===== src/rtl/display_scan.sv =====
// display_scan: time-multiplexed seven-segment driver for a signed BCD result.
// Latches q/neg/err on load. Formats the value with leading-zero blanking,
// a minus sign and an "Err" indication. Scans one digit per SCAN_DIV cycles
// and can optionally blink the whole display.
// Ports:
//   clk, rst       - system clock, asynchronous active-high reset
//   load           - capture q/neg/err on this edge
//   q              - NUM BCD nibbles, nibble 0 least significant
//   neg, err       - sign and error flags of the result
//   blink_en       - enable whole-display blinking
//   seg            - active-low segments {g,f,e,d,c,b,a}
//   an             - active-low one-hot digit enable, an[0] rightmost
//   frame          - one-cycle pulse when the scan wraps to digit 0
module display_scan #(
  parameter int DIGITS    = 8,
  parameter int NUM       = 5,
  parameter int SCAN_DIV  = 50000,
  parameter int BLINK_DIV = 16
) (
  input  logic              clk,
  input  logic              rst,
  input  logic              load,
  input  logic [4*NUM-1:0]  q,
  input  logic              neg,
  input  logic              err,
  input  logic              blink_en,
  output logic [6:0]        seg,
  output logic [DIGITS-1:0] an,
  output logic              frame
);
  localparam int IW = $clog2(DIGITS);
  localparam int HW = IW + 1;
  localparam int DW = $clog2(SCAN_DIV);
  localparam int BW = $clog2(BLINK_DIV + 1);

  localparam logic [6:0] BLANK   = 7'b1111111;
  localparam logic [6:0] MINUS   = 7'b0111111;
  localparam logic [6:0] GLYPH_E = 7'b0000110;
  localparam logic [6:0] GLYPH_R = 7'b0101111;

  function automatic logic [6:0] bcd7(input logic [3:0] d);
    case (d)
      4'd0:    bcd7 = 7'b1000000;
      4'd1:    bcd7 = 7'b1111001;
      4'd2:    bcd7 = 7'b0100100;
      4'd3:    bcd7 = 7'b0110000;
      4'd4:    bcd7 = 7'b0011001;
      4'd5:    bcd7 = 7'b0010010;
      4'd6:    bcd7 = 7'b0000010;
      4'd7:    bcd7 = 7'b1111000;
      4'd8:    bcd7 = 7'b0000000;
      4'd9:    bcd7 = 7'b0010000;
      default: bcd7 = BLANK;
    endcase
  endfunction

  logic [4*NUM-1:0] val;
  logic             neg_r, err_r;
  logic [DW-1:0]    div;
  logic [IW-1:0]    idx;
  logic [BW-1:0]    bcnt;
  logic             vis;

  logic div_tc, wrap;
  assign div_tc = (div == DW'(SCAN_DIV - 1));
  assign wrap   = div_tc && (idx == IW'(DIGITS - 1));

  // Glyph for the digit currently selected by idx, from the latched result.
  logic            bad, nz;
  logic [HW-1:0]   h;
  logic [3:0]      nib;
  logic [6:0]      glyph;

  always_comb begin
    bad = err_r;
    h   = '0;
    nib = '0;
    for (int i = 0; i < NUM; i++) begin
      if (val[4*i +: 4] > 4'd9)  bad = 1'b1;
      if (val[4*i +: 4] != 4'd0) h   = HW'(i);
      if (idx == IW'(i))         nib = val[4*i +: 4];
    end
    nz    = |val;
    glyph = BLANK;
    if (bad) begin
      if (idx == IW'(2))     glyph = GLYPH_E;
      else if (idx < IW'(2)) glyph = GLYPH_R;
    end else if ({1'b0, idx} <= h) begin
      glyph = bcd7(nib);
    end else if (neg_r && nz && ({1'b0, idx} == h + HW'(1))) begin
      // negative zero never gets a sign
      glyph = MINUS;
    end
  end

  always_ff @(posedge clk or posedge rst) begin
    if (rst) begin
      val   <= '0;
      neg_r <= 1'b0;
      err_r <= 1'b0;
      div   <= '0;
      idx   <= '0;
      bcnt  <= '0;
      vis   <= 1'b1;
      seg   <= BLANK;
      an    <= '1;
      frame <= 1'b0;
    end else begin
      if (load) begin
        val   <= q;
        neg_r <= neg;
        err_r <= err;
      end
      div <= div_tc ? '0 : div + 1'b1;
      if (div_tc) idx <= (idx == IW'(DIGITS - 1)) ? '0 : idx + 1'b1;
      frame <= wrap;
      // load restarts the blink phase so a fresh result shows at once
      if (load) begin
        bcnt <= '0;
        vis  <= 1'b1;
      end else if (wrap) begin
        if (bcnt == BW'(BLINK_DIV - 1)) begin
          bcnt <= '0;
          vis  <= ~vis;
        end else begin
          bcnt <= bcnt + 1'b1;
        end
      end
      // seg and an share one edge so digits never ghost
      seg <= glyph;
      an  <= (blink_en && !vis) ? '1 : ~(DIGITS'(1) << idx);
    end
  end
endmodule


===== config.mk =====
export PLATFORM = asap7
export DESIGN_NAME = display_scan
export DESIGN_NICKNAME = d
export VERILOG_FILES = /design/src/rtl/display_scan.sv
export SDC_FILE = /design/constraint.sdc
export NUM_CORES = 1
export LEC_CHECK = 0
export ABC_AREA = 1
export ABC_CLOCK_PERIOD_IN_PS = 250
export BUFFER_PORTS_ARGS = -buffer_cell BUFx2_ASAP7_75t_R
export CAP_MARGIN = 20
export CORE_MARGIN = 1.2
export CORE_UTILIZATION = 50
export CORNER = BC
export DETAILED_ROUTE_END_ITERATION = 10
export PLACE_DENSITY = 0.69
export SLEW_MARGIN = 10
export SYNTH_ARGS = -nofsm -noshare
export SYNTH_HDL_FRONTEND = slang
export SYNTH_SLANG_ARGS = --single-unit

===== constraint.sdc =====
# times in ps, capacitances in fF
create_clock -name clk -period 250 [get_ports clk]
set_input_delay 37.5 -clock clk [delete_from_list [all_inputs] [get_ports clk]]
set_output_delay 37.5 -clock clk [all_outputs]
set_load 1 [all_outputs]

Word-level counts from Yosys, hierarchy flattened
Memory sizes are Yosys's and may differ from the RTL's.
Index checks and enable logic that the tools add are counted.
- register bits after elaboration: 63
- bits in latches: 0
- bits in writable memories: 0
- bits in read-only memories: 112
- input bits: 26
- output and inout port bits: 16
- word-level logic and storage cells: 75
- memories: 1
- $add $sub $neg: 4
- multipliers: 0
- divide/modulo/power cells: 0
- magnitude comparators: 7
- equal/unequal tests: 8
- shift operators: 1
- mux-type cells: 28
- bitwise logic cells: 2
- reductions and logical operators: 14
- memory list (memory ; words ; bits a word ; read ports ; clocked after Yosys merged registers in ; wr ports ; line ; RTL):
    (name not given) ; 16 ; 7 ; 1 ; 0 ; 0 ; 42 ; case (d)
- operators with widths (kind ; number):
    2-to-1 mux 7 bit ; 5
    2-to-1 mux 4 bit ; 8
    > comparator 4 bit, second input constant ; 5
    OR reduction 20 bit ; 1
    adder 16 x 1 -> 16 bit, second input constant ; 1
    equality test 16 bit, second input constant ; 1
    2-to-1 mux 16 bit ; 1
    nonzero test 4 bit ; 4
    2-to-1 mux 5 bit ; 3
    2-to-1 mux 1 bit ; 9
    2-to-1 mux 8 bit ; 1
    inverter 8 bit ; 1
    left shift 1 x 3 -> 8 bit, first input constant ; 1
    equality test 3 x 2 -> 1 bit, second input constant ; 2
    equality test 3 bit, second input constant ; 2
    adder 5 x 1 -> 5 bit, second input constant ; 1
    equality test 5 x 4 -> 1 bit, second input constant ; 1
    adder 4 x 1 -> 4 bit, second input constant ; 1
    equality test 3 x 4 -> 1 bit ; 1
    <= comparator 3 x 4 -> 1 bit ; 1
    logical AND 1 bit ; 4
    nonzero test 2 bit ; 2
    adder 3 x 1 -> 3 bit, second input constant ; 1
    equality test 3 x 1 -> 1 bit, second input constant ; 1
    6 further kinds ; 6

Logic depth before layout (Yosys ltp)
Gate-level depths: netlist of the first run.
- depth in word-level cells: 11
- depth in mapped cells: 11

Worst setup path before layout of the first run
No wires, ideal clock.
- kind: register to register
- start: register idx[2]
- end: register seg[0]
- data arrival time: 193.3 ps
- path slack: 41.4 ps
- cell stages (with the launch flop): 10
- period minus slack after synthesis: 208.6 ps
- cell sequence: DFFASRHQNx1 > BUFx12f > INVx6 > BUFx12f > OR4x2 > NAND2x2 > NOR2x2 > AOI21x1 > NOR3x2 > AOI21x1
- word-level cells in the longest chain between the ends: 9
- elaborated cells on any way between the ends: 15
- those cells by class: order compare (1); eq/ne (4); mux (8); reduce/logical (1); memory (1)
- RTL lines (what ; line ; RTL):
    from (decl) ; 60 ; logic [IW-1:0] idx;
    from (signal assigned) ; 115 ; if (div_tc) idx <= (idx == IW'(DIGITS - 1)) ? '0 : idx + 1'b1;
    logical NOT 3 bit ; 81 ; if (idx == IW'(i)) nib = val[4*i +: 4];
    2-to-1 mux 4 bit (5 in series) ; 81 ;
    memory (16 x 7 bit) ; - ;
    2-to-1 mux 7 bit ; 88 ; end else if ({1'b0, idx} <= h) begin
    2-to-1 mux 7 bit * ; 85 ; if (bad) begin
    net glyph[0] ; 72 ; logic [6:0] glyph;
    to (signal assigned) ; 130 ; seg <= glyph;
    to (decl) ; 27 ; output logic [6:0] seg,
The timed path passes the listed nets; every way through them passes the cells marked *.
A chain may end at the register's enable or synchronous reset.

Worst setup path after layout of the first run
- start: register idx[1]
- end: register seg[0]
Same word-level chain as after synthesis.

==> results of run 1 <==
## cell usage in the layout (no fill, tap or decap)
cell,count
AND4x1_ASAP7_75t_R,6
OAI22x1_ASAP7_75t_R,2
BUFx8_ASAP7_75t_R,1
NAND2x2_ASAP7_75t_R,3
AO21x1_ASAP7_75t_R,37
NAND3x1_ASAP7_75t_R,8
NOR3x1_ASAP7_75t_R,8
OR4x2_ASAP7_75t_R,1
OA21x2_ASAP7_75t_R,1
INVx2_ASAP7_75t_R,2
NAND2x1_ASAP7_75t_R,41
OAI21x1_ASAP7_75t_R,13
AND3x1_ASAP7_75t_R,9
AND5x1_ASAP7_75t_R,1
INVx3_ASAP7_75t_R,1
NOR2x2_ASAP7_75t_R,3
INVx4_ASAP7_75t_R,2
AOI21x1_ASAP7_75t_R,15
XOR2x2_ASAP7_75t_R,13
NOR3x2_ASAP7_75t_R,1
BUFx2_ASAP7_75t_R,75
INVx6_ASAP7_75t_R,1
DFFASRHQNx1_ASAP7_75t_R,63
AND2x2_ASAP7_75t_R,10
NOR2x1_ASAP7_75t_R,63
TIEHIx1_ASAP7_75t_R,63
OR4x1_ASAP7_75t_R,6
OR2x2_ASAP7_75t_R,1
BUFx3_ASAP7_75t_R,9
XNOR2x2_ASAP7_75t_R,1
BUFx6f_ASAP7_75t_R,2
BUFx12_ASAP7_75t_R,1
INVx1_ASAP7_75t_R,54
## what timing repair did
action / 4_1_cts / 5_1_grt
setup buffers: 0 / 3
hold buffers: 13 / 9
endpoints found under the setup margin: 0 / 5
endpoints found under the hold margin: 13 / 9
## critical path: stages, from the launching register on
cell and delay (ps):
DFFASRHQNx1_ASAP7_75t_R 65, NOR2x2_ASAP7_75t_R 25, NAND2x2_ASAP7_75t_R 16, NOR2x1_ASAP7_75t_R 11, NOR2x1_ASAP7_75t_R 14, INVx1_ASAP7_75t_R 13, NOR2x2_ASAP7_75t_R 15, AOI21x1_ASAP7_75t_R 20
NOR3x2_ASAP7_75t_R 22, AOI21x1_ASAP7_75t_R 12
## power breakdown
group | total, W | internal (W) | switching, W
clock | 0.000245 | 0.000112 | 0.000133
combinational | 0.000137 | 0.0000570 | 0.0000800
sequential | 0.000319 | 0.000296 | 0.0000235
total | 0.000701 | 0.000465 | 0.000236
## cells by family after synthesis
family / after synthesis
buffers and inverters: 68
flip-flops: 63
AND/OR/NAND/NOR: 161
AO/OA/AOI/OAI: 68
other: 1
XOR/XNOR: 14
## how the worst max path moves through the flow
| stage | start | to | slack (ps) |
|---|---|---|---|
| after detailed placement | idx[0]$_DFFE_PP0P_ | seg[0]$_DFF_PP1_ | 14 |
| after global routing | idx[1]$_DFFE_PP0P_ | seg[3]$_DFF_PP1_ | 9 |
| final | idx[1]$_DFFE_PP0P_ | seg[0]$_DFF_PP1_ | 20 |
| after global placement | idx[0]$_DFFE_PP0P_ | seg[0]$_DFF_PP1_ | 18 |
| after CTS | idx[0]$_DFFE_PP0P_ | seg[0]$_DFF_PP1_ | 8 |
| after floorplan | rst | an[0]$_DFF_PP1_ | 29 |
## cell type report
cell class	count	area, um^2
fillers	586	38.2
multi-input cells	243	25.2
flip-flops and latches	63	23.9
repair buffers	74	5.67
tie cells	63	2.76
inverters	58	2.68
well taps	74	2.16
clock buffers	14	1.28
clock inverters	2	0.160
## stage by stage
stage / utilization (%) / hold slack [ps]
floorplan: - / 34.9
global placement: 59.2 / 36.1
detailed placement: 59.2 / 36.7
CTS: 61.5 / 0.0691
global route: 62.5 / 3.86
finish: 62.5 / 6.62
## sequential cells by signal (all words and copies together), names as in the netlist
| name | flops |
|---|---|
| err_r | 1 |
| an | 8 |
| idx | 3 |
| frame | 1 |
| div | 16 |
| seg | 7 |
| neg_r | 1 |
| val | 20 |
| vis | 1 |
| bcnt | 5 |
## per-layer routing
layer,track usage [%],wire length (um),share of wire (%),up-vias
M2,15.6,357,42,1860
M4,2.32,54,6.4,29
M5,2.87,30,3.6,0
M6,0,0,0,0
M7,0,0,0,-
M1,-,-,-,1394
M3,12.3,403,48,108
==> impl_table.tex, run 1 <==
\begin{tabular}{lr}
\hline
Metric & Value \\
\hline
\multicolumn{2}{l}{\textbf{Outcome}} \\
\quad Outcome & finished clean \\
\multicolumn{2}{l}{\textbf{Floorplanning}} \\
\quad Placeable core area & 102 um\^{}2 \\
\quad Initial Util & 52.0\% \\
\quad Width of the die & 12.7 um \\
\quad Height of the chip & 12.7 um \\
\quad IO Count & 42 \\
\quad Core Rows & 37 \\
\quad Total Die Area & 161 um\^{}2 \\
\multicolumn{2}{l}{\textbf{Route}} \\
\quad Routed via count divided by cell count & 5.74 \\
\quad Routed Wire Length & 844 um \\
\quad DR iter-0 viols & 98 \\
\quad Number of remaining DRC errors & 0 \\
\quad WL per Instance & 1.43 um \\
\quad Remaining number of nets flagged by the antenna check after routing & 0 \\
\quad Detailed-route via count & 3391 \\
\quad Number of search-and-repair iterations in the first detailed-routing pass & 3 \\
\multicolumn{2}{l}{\textbf{Critical path}} \\
\quad Sort of element at the end of the critical path & flip-flop \\
\quad Element type at the critical path start & flip-flop \\
\quad WS Path Type & reg -> reg \\
\quad Worst Path Arrival & 261 ps \\
\quad Worst Path Max Fanout & 5 \\
\quad Depth of the worst register-to-register path & 9 \\
\quad Worst reg2reg endpoint & seg[0]\$\_DFF\_PP1\_ \\
\quad Reg-to-Reg Start & idx[1]\$\_DFFE\_PP0P\_ \\
\quad Endpoint required time on the critical path & 281 ps \\
\quad R2R setup slack & 20 ps \\
\multicolumn{2}{l}{\textbf{Logic synthesis}} \\
\quad Distinct cell type count after synthesis & 31 \\
\quad Synth Register Bits & 63 \\
\quad Cell Area, Synth & 53.0 um\^{}2 \\
\quad Gate Count Post-Synth & 375 \\
\quad Complex-gate fraction of the synthesized area & 13.0\% \\
\quad Xor/xnor cell area share of the yosys netlist & 4.24\% \\
\quad Main area contributors after synthesis & DFFASRHQNx1\_ASAP7\_75t\_R 45\%, NOR2x1\_ASAP7\_75t\_R 10\%, NAND2x1\_ASAP7\_75t\_R 6.8\%, AO21x1\_ASAP7\_75t\_R 6.1\%, INVx1\_ASAP7\_75t\_R 4.5\% \\
\quad Top\_reg\_cell synth & DFFASRHQNx1\_ASAP7\_75t\_R \\
\quad Post-Syn Area per Cell & 0.141 um\^{}2 \\
\quad Proportion of synthesized chip area in sequential cells & 45.1\% \\
\quad Proportion of synthesized flip-flops having asynchronous set or reset & 100\% \\
\quad Area share of the largest cell type after synthesis & 45.1\% \\
\quad Simple-gate share of the synthesized area & 30.3\% \\
\quad Main combinational cell family by area after synthesis & simple AND/OR/NAND/NOR gates \\
\quad Synthesis Warnings & 1 \\
\quad Adder-Cell Fraction of Synth Area & 0\% \\
\quad Most numerous cell types in the synthesized netlist & 63 x DFFASRHQNx1\_ASAP7\_75t\_R, 63 x NOR2x1\_ASAP7\_75t\_R, 55 x INVx1\_ASAP7\_75t\_R \\
\quad Cell taking the most area after synthesis & DFFASRHQNx1\_ASAP7\_75t\_R \\
\multicolumn{2}{l}{\textbf{Finish}} \\
\quad Antenna Cells & 0 \\
\quad Area Growth Syn to Fin & 20.3\% \\
\quad Proportion of layout cells with a drive suffix above 1 & 24.8\% \\
\quad Final Non-Filler Cells & 591 \\
\quad Final instance area & 63.8 um\^{}2 \\
\quad Final net count & 538 \\
\multicolumn{2}{l}{\textbf{Placed design}} \\
\quad Cell area reported after detailed placement & 60.3 um\^{}2 \\
\quad Inst Count DP & 550 \\
\quad Port Buffer Count & 41 \\
\quad Pre-CTS setup slack & 13.7 ps \\
\quad Final RePlAce weighted congestion & 0.541 \\
\quad Dpl hpwl & 657 um \\
\multicolumn{2}{l}{\textbf{Pwr}} \\
\quad Peak supply drop & 0.00411 V \\
\quad Pwr/cell area & 11000 nW/um\^{}2 \\
\quad Pwr Total & 0.000701 W \\
\quad Pleak & 31.9 nW \\
\multicolumn{2}{l}{\textbf{Min path}} \\
\quad Hold path startpoint & blink\_en \\
\quad Worst hold stages & 2 \\
\quad Path category of the worst min-delay check & in -> reg \\
\quad Hold Path Sink & an[3]\$\_DFF\_PP1\_ \\
\multicolumn{2}{l}{\textbf{Clock tree}} \\
\quad Max Buffers Root-to-Sink & 2 \\
\quad CTS buffer count & 9 \\
\quad Clock latency reported for the late side of the worst-skew pair & 46 ps \\
\quad Reg clk slew, reported paths & 23 ps \\
\quad CTS H-tree lvls & 3 \\
\quad TritonCTS clock tree & built \\
\quad CTS resizes & 0 \\
\quad Root Buffer Master & BUFx2\_ASAP7\_75t\_R \\
\quad TritonCTS Sinks & 63 \\
\multicolumn{2}{l}{\textbf{STA}} \\
\quad Least-Margin Pin Slew & 106 ps \\
\quad Final number of max-transition violations & 0 \\
\quad Setup TNS & 0 ps \\
\quad Post-layout min period & 230 ps \\
\quad Layout Skew & 4.38 ps \\
\quad Relative max-transition margin & 66.9\% \\
\quad Final hold violations & 0 \\
\quad Total setup violations reported at the end of the flow & 0 \\
\quad Setup repair after global routing missed its margin & no \\
\quad Ratio of final minimum period to clock period & 92.0\% \\
\quad Setup slack of the critical path after layout & 20.1 ps \\
\quad Maximum clock frequency & 4.35 GHz \\
\multicolumn{2}{l}{\textbf{Flow run}} \\
\quad Maximum Capacitance Violations & 0 \\
\multicolumn{2}{l}{\textbf{Global routing}} \\
\quad Pin count of the biggest net entering global routing & 45 \\
\quad Vias in the first global route & 3198 \\
\quad Global-route wire length before repair & 1440 um \\
\quad Global route total overflow & 0 \\
\quad Total global routing track utilization & 6.71\% \\
\hline
\end{tabular}
(Power assumes the default switching activity.)
==> run 2, diff against run 1 <==
CORE_UTILIZATION = 35   (was 50)
PLACE_DENSITY = 0.52   (was 0.69)
==> run 2 against run 1 <==
  * Global-route usage down 1.1 points
  * Core utilization down 19 points
  * Via count about the same
  * Critical endpoint is now seg[3]$_DFF_PP1_
  * Clock power up 22%
==> impl_table.tex, run 2 (synthesis gave the netlist of run 1 again) <==
\begin{tabular}{lr}
\hline
Metric & Value \\
\hline
\multicolumn{2}{l}{\textbf{Route}} \\
\quad Number of search-and-repair iterations in the first detailed-routing pass & 2 \\
\quad Routed Wire Length & 908 um \\
\quad DR iter-0 viols & 79 \\
\quad Remaining number of nets flagged by the antenna check after routing & 0 \\
\quad Routed via count divided by cell count & 5.63 \\
\quad WL per Instance & 1.51 um \\
\quad Detailed-route via count & 3389 \\
\quad Number of remaining DRC errors & 0 \\
\multicolumn{2}{l}{\textbf{STA}} \\
\quad Layout Skew & 3.45 ps \\
\quad Setup TNS & 0 ps \\
\quad Final number of max-transition violations & 0 \\
\quad Relative max-transition margin & 76.0\% \\
\quad Final hold violations & 0 \\
\quad Final Hold Slack & 2.80 ps \\
\quad Total setup violations reported at the end of the flow & 0 \\
\quad Setup repair after global routing missed its margin & no \\
\quad Maximum clock frequency & 4.32 GHz \\
\quad Ratio of final minimum period to clock period & 92.6\% \\
\quad Post-layout min period & 231 ps \\
\quad Least-Margin Pin Slew & 76.9 ps \\
\multicolumn{2}{l}{\textbf{Placed design}} \\
\quad Final RePlAce weighted congestion & 0.552 \\
\quad Dpl hpwl & 698 um \\
\quad Port Buffer Count & 41 \\
\multicolumn{2}{l}{\textbf{Global routing}} \\
\quad Pin count of the biggest net entering global routing & 47 \\
\quad Total global routing track utilization & 5.57\% \\
\quad Global route total overflow & 0 \\
\quad Busiest layer in global routing & M2 \\
\quad Global routing usage on M4 & 2.06\% \\
\quad M2 routing resource usage after global routing & 12.9\% \\
\quad Global-route wire length before repair & 1520 um \\
\quad Vias in the first global route & 3246 \\
\quad Fraction of M3 tracks used by global routing & 9.91\% \\
\multicolumn{2}{l}{\textbf{Pwr}} \\
\quad Pwr/cell area & 11800 nW/um\^{}2 \\
\quad Pleak & 31.8 nW \\
\quad Peak supply drop & 0.00350 V \\
\multicolumn{2}{l}{\textbf{Critical path}} \\
\quad Element type at the critical path start & flip-flop \\
\quad Worst Path Arrival & 264 ps \\
\quad WS Path Type & reg -> reg \\
\quad Endpoint required time on the critical path & 282 ps \\
\quad Worst Path Max Fanout & 5 \\
\quad Sort of element at the end of the critical path & flip-flop \\
\multicolumn{2}{l}{\textbf{Clock tree}} \\
\quad Reg clk slew, reported paths & 17 ps \\
\quad Max Buffers Root-to-Sink & 2 \\
\quad CTS buffer count & 9 \\
\quad Root Buffer Master & BUFx4\_ASAP7\_75t\_R \\
\quad CTS H-tree lvls & 3 \\
\quad TritonCTS Sinks & 63 \\
\quad TritonCTS clock tree & built \\
\quad Clock latency reported for the late side of the worst-skew pair & 47 ps \\
\quad CTS resizes & 0 \\
\multicolumn{2}{l}{\textbf{Outcome}} \\
\quad Outcome & finished clean \\
\multicolumn{2}{l}{\textbf{Finish}} \\
\quad Flip-flop count of the largest register, all copies and words added & 20 \\
\quad Register containing the most flip-flops in the final layout & val \\
\quad Antenna Cells & 0 \\
\quad Area Growth Syn to Fin & 21.4\% \\
\quad Registers with the highest flip-flop counts & val (20), div (16), an (8) \\
\quad Final net count & 533 \\
\quad Top library cells by usage in the layout, fill and taps aside & 64 x BUFx2\_ASAP7\_75t\_R, 63 x NOR2x1\_ASAP7\_75t\_R, 63 x DFFASRHQNx1\_ASAP7\_75t\_R, 63 x TIEHIx1\_ASAP7\_75t\_R, 54 x INVx1\_ASAP7\_75t\_R \\
\quad Filler cell count & 781 \\
\quad Proportion of layout cells with a drive suffix above 1 & 24.0\% \\
\quad Leading cell type in the layout, fill and taps excluded & BUFx2\_ASAP7\_75t\_R \\
\multicolumn{2}{l}{\textbf{Floorplanning}} \\
\quad Core Rows & 45 \\
\quad IO Count & 42 \\
\quad Width of the die & 14.7 um \\
\quad Total Die Area & 216 um\^{}2 \\
\quad Height of the chip & 14.7 um \\
\quad Placeable core area & 149 um\^{}2 \\
\quad Initial Util & 35.6\% \\
\multicolumn{2}{l}{\textbf{Flow run}} \\
\quad Maximum Capacitance Violations & 0 \\
\multicolumn{2}{l}{\textbf{Min path}} \\
\quad Path category of the worst min-delay check & in -> reg \\
\hline
\end{tabular}
## run 2: cell count changes in the layout (fill, tap and decap cells not counted)
cell                delta
BUFx6f_ASAP7_75t_R     +3
BUFx2_ASAP7_75t_R     -11
BUFx3_ASAP7_75t_R      -7
INVx3_ASAP7_75t_R      +1
BUFx4_ASAP7_75t_R      +9
INVx4_ASAP7_75t_R      -1
BUFx8_ASAP7_75t_R      +1
## run 2: area by class of cell
cell class,instances,area (um^2),share of cell area (%)
flip-flops and latches,63,23.9,37.1
inverters,58,2.68,4.17
tie cells,63,2.76,4.28
multi-input cells,243,25.2,39.1
clock buffers,14,1.65,2.56
repair buffers,69,5.42,8.43
well taps,90,2.62,4.08
clock inverters,2,0.146,0.227
## run 2: worst paths after layout
check                              startpoint                   to  slack [ps]  depth (start not counted)
hold / removal                           q[0]   val[0]$_DFFE_PP0P_           3                          2
max in group asynchronous                 rst     seg[3]$_DFF_PP1_         176                          3
hold reg to reg              div[0]$_DFF_PP0_     div[0]$_DFF_PP0_          37                          0
min in group asynchronous                 rst  bcnt[3]$_DFFE_PP0P_           3                          2
setup reg to reg           idx[1]$_DFFE_PP0P_     seg[3]$_DFF_PP1_          19                          9
setup / recovery           idx[1]$_DFFE_PP0P_     seg[3]$_DFF_PP1_          19                          9
## run 2: critical path: stages (launching register included)
cell and delay [ps]:
DFFASRHQNx1_ASAP7_75t_R 65, NOR2x2_ASAP7_75t_R 25, NAND2x2_ASAP7_75t_R 16, NOR2x1_ASAP7_75t_R 11, NOR2x1_ASAP7_75t_R 14, INVx1_ASAP7_75t_R 13, NOR2x2_ASAP7_75t_R 14, AOI21x1_ASAP7_75t_R 19
NOR3x2_ASAP7_75t_R 22, AOI21x1_ASAP7_75t_R 12
## run 2: stage by stage
| step | setup WS (ps) | power [W] | utilization, % | std cells | cell area (um^2) |
|---|---|---|---|---|---|
| final | 18.5 | 0.000756 | 43.2 | 602 | 64.3 |
| after detailed placement | 13.6 | 0.000460 | 40.9 | 564 | 60.9 |
| after global placement | 17.3 | 0.000459 | 40.9 | 564 | 60.9 |
| after floorplan | 28.8 | 0.000432 | - | 437 | 55.7 |
| after CTS | 10.5 | 0.000765 | 43.0 | 598 | 64.0 |
| after global routing | 8.18 | 0.000785 | 43.2 | 602 | 64.3 |
## run 2: repair_timing
item,CTS,global route
setup buffers,0,1
hold buffers,18,3
hold endpoints to repair,18,3
setup endpoints to repair,0,4
## run 2: power breakdown
| group | total, W | switching [W] | internal (W) |
|---|---|---|---|
| sequential | 0.000320 | 0.0000230 | 0.000297 |
| clock | 0.000298 | 0.000136 | 0.000162 |
| combinational | 0.000138 | 0.0000807 | 0.0000576 |
## run 2: routing by layer
layer	part of all wire (%)	routed length (um)
M2	44	401
M3	46	415
M4	6.3	57
M5	3.6	33
M6	0	0
M7	0	0
==> run 3, diff against run 2 <==
CORE_UTILIZATION = 55   (was 35)
PLACE_DENSITY = 0.75   (was 0.52)
==> run 3 against run 2 <==
  * Die area shrank 31%
  * Setup slack gained 6.4 ps
  * Critical endpoint is now seg[0]$_DFF_PP1_
  * Power shrank 2.8%
  * Sequential power is essentially flat
  * Cell count shrank 3.2%
  * Largest power group unchanged
  * Core utilization grew 26 points
  * Clock power shrank 6%
==> impl_table.tex, run 3 (synthesis gave the netlist of run 1 again) <==
\begin{tabular}{lr}
\hline
Metric & Value \\
\hline
\multicolumn{2}{l}{\textbf{STA}} \\
\quad Setup repair after global routing missed its margin & no \\
\quad Ratio of final minimum period to clock period & 90.1\% \\
\quad Total setup violations reported at the end of the flow & 0 \\
\quad Final number of max-transition violations & 0 \\
\quad Maximum clock frequency & 4.44 GHz \\
\quad Least-Margin Pin Slew & 105 ps \\
\quad Post-layout min period & 225 ps \\
\quad Relative max-transition margin & 67.3\% \\
\quad Setup TNS & 0 ps \\
\quad Final hold violations & 0 \\
\quad Layout Skew & 4.17 ps \\
\multicolumn{2}{l}{\textbf{Route}} \\
\quad WL M3 & 422 um \\
\quad Routed via count divided by cell count & 5.87 \\
\quad Number of remaining DRC errors & 0 \\
\quad Routed Wire Length & 864 um \\
\quad DR iter-0 viols & 68 \\
\quad Top Layer Used & M5 \\
\quad Number of search-and-repair iterations in the first detailed-routing pass & 4 \\
\quad Remaining number of nets flagged by the antenna check after routing & 0 \\
\quad M4 layer wire length in the routed design & 67 um \\
\quad Detailed-route via count & 3421 \\
\quad Wire length the detailed router placed on M2 & 343 um \\
\quad WL per Instance & 1.48 um \\
\multicolumn{2}{l}{\textbf{Floorplanning}} \\
\quad Total Die Area & 149 um\^{}2 \\
\quad Width of the die & 12.2 um \\
\quad Placeable core area & 92.4 um\^{}2 \\
\quad Initial Util & 57.4\% \\
\quad Height of the chip & 12.2 um \\
\quad IO Count & 42 \\
\quad Core Rows & 35 \\
\multicolumn{2}{l}{\textbf{Flow run}} \\
\quad Maximum Capacitance Violations & 0 \\
\multicolumn{2}{l}{\textbf{Clock tree}} \\
\quad Reg clk slew, reported paths & 27 ps \\
\quad TritonCTS clock tree & built \\
\quad Root Buffer Master & BUFx2\_ASAP7\_75t\_R \\
\quad CTS H-tree lvls & 3 \\
\quad CTS buffer count & 9 \\
\quad Max Buffers Root-to-Sink & 2 \\
\quad TritonCTS Sinks & 63 \\
\quad Clock latency reported for the late side of the worst-skew pair & 47 ps \\
\multicolumn{2}{l}{\textbf{Finish}} \\
\quad Filler cell count & 522 \\
\quad Area Growth Syn to Fin & 19.9\% \\
\quad Flip-flop count of the largest register, all copies and words added & 20 \\
\quad Multi-input gate area in the final layout & 25.2 um\^{}2 \\
\quad Antenna Cells & 0 \\
\quad Reg area & 23.9 um\^{}2 \\
\quad Top library cells by usage in the layout, fill and taps aside & 73 x BUFx2\_ASAP7\_75t\_R, 63 x NOR2x1\_ASAP7\_75t\_R, 63 x DFFASRHQNx1\_ASAP7\_75t\_R, 63 x TIEHIx1\_ASAP7\_75t\_R, 54 x INVx1\_ASAP7\_75t\_R \\
\quad Registers with the highest flip-flop counts & val (20), div (16), an (8) \\
\quad Final net count & 534 \\
\quad Leading cell type in the layout, fill and taps excluded & BUFx2\_ASAP7\_75t\_R \\
\quad Final Util & 68.8\% \\
\quad Proportion of layout cells with a drive suffix above 1 & 24.2\% \\
\quad Register containing the most flip-flops in the final layout & val \\
\multicolumn{2}{l}{\textbf{Pwr}} \\
\quad Relative contribution of combinational cells to total power & 18.7\% \\
\quad Pwr/cell area & 11600 nW/um\^{}2 \\
\quad Pleak & 31.7 nW \\
\quad Clock network power share & 37.9\% \\
\quad Peak supply drop & 0.00291 V \\
\quad Seq pwr share & 43.4\% \\
\quad Net switching power figure & 0.000250 W \\
\quad Cell-internal power & 0.000485 W \\
\quad Switching share of total power & 34.0\% \\
\quad Pwr Total & 0.000735 W \\
\multicolumn{2}{l}{\textbf{Placed design}} \\
\quad Final RePlAce weighted congestion & 0.549 \\
\quad Dpl hpwl & 666 um \\
\quad Port Buffer Count & 41 \\
\multicolumn{2}{l}{\textbf{Critical path}} \\
\quad Worst Path Arrival & 258 ps \\
\quad Count of buffering cells on the critical path with inverters included & 3 \\
\quad WS Path Type & reg -> reg \\
\quad Maximum cell stage delay along the critical path & 50 ps \\
\quad Worst Path Max Fanout & 10 \\
\quad Critical path cell sequence & BUFx6f > INVx4 > NAND3x1 > NOR2x1 > NOR2x1 > INVx1 > NOR2x2 > AOI21x1 > NOR3x2 > AOI21x1 \\
\quad Top Family by Delay on Critical Path & simple AND/OR/NAND/NOR gates \\
\quad Element type at the critical path start & flip-flop \\
\quad Sort of element at the end of the critical path & flip-flop \\
\quad Slowest cell on crit path & DFFASRHQNx1\_ASAP7\_75t\_R \\
\quad Endpoint required time on the critical path & 283 ps \\
\multicolumn{2}{l}{\textbf{Outcome}} \\
\quad Outcome & finished clean \\
\multicolumn{2}{l}{\textbf{Global routing}} \\
\quad Vias in the first global route & 3230 \\
\quad Total global routing track utilization & 7.47\% \\
\quad Pin count of the biggest net entering global routing & 45 \\
\quad Global route total overflow & 0 \\
\quad Global-route wire length before repair & 1470 um \\
\multicolumn{2}{l}{\textbf{Min path}} \\
\quad Path category of the worst min-delay check & in -> reg \\
\hline
\end{tabular}
run 3: cell types whose count changed in the layout (fill, tap and decap cells not counted), sizes merged:
cell	delta
INV	+1
run 3: per-layer routing:
metal | global-route usage [%] | up-vias
M3 | 14.7 | 131
M7 | 0 | -
M2 | 16.7 | 1873
M5 | 2.77 | 0
M4 | 2.53 | 31
M6 | 0 | 0
M1 | - | 1386
run 3: per-stage QoR:
step                worst slack, ps  cells  hold slack, ps  cell area, um^2
floorplan                      28.8    437            34.9             55.7
global placement               19.0    544            35.9             60.2
detailed placement             15.3    544            37.0             60.2
CTS                            11.4    575          0.0280             62.9
global route                   14.8    583            2.26             63.6
finish                         24.9    583            6.01             63.6
run 3: power by group through the flow:
stage | Sequential, W | Clock, W | Combinational [W]
finish | 0.000319 | 0.000279 | 0.000138
global route | 0.000320 | 0.000291 | 0.000146
CTS | 0.000319 | 0.000281 | 0.000135
detailed placement | 0.000328 | 0 | 0.000130
global placement | 0.000327 | 0 | 0.000129
floorplan | 0.000325 | 0 | 0.000107
run 3: timing repair:
item                                    CTS  global route
setup buffers                             0             1
endpoints found under the hold margin    15             7
hold buffers                             15             7
gates resized for setup                   0             0
endpoints found under the setup margin    0             3
run 3: worst paths after layout:
check | from | endpoint | slack [ps] | cells after the start
worst max-delay path | idx[0]$_DFFE_PP0P_ | seg[0]$_DFF_PP1_ | 25 | 10
worst min-delay path | blink_en | an[1]$_DFF_PP1_ | 6 | 2
worst max register to register | idx[0]$_DFFE_PP0P_ | seg[0]$_DFF_PP1_ | 25 | 10
worst min register to register | div[0]$_DFF_PP0_ | div[0]$_DFF_PP0_ | 36 | 0
max in group asynchronous | rst | an[1]$_DFF_PP1_ | 174 | 3
min in group asynchronous | rst | div[4]$_DFF_PP0_ | 7 | 2
run 3: cell type report:
cell class | instances | area share (%)
flip-flops and latches | 63 | 37.6
clock buffers | 13 | 2.16
inverters | 58 | 4.22
tie cells | 63 | 4.33
clock inverters | 3 | 0.436
multi-input cells | 243 | 39.6
well taps | 70 | 3.21
repair buffers | 70 | 8.46
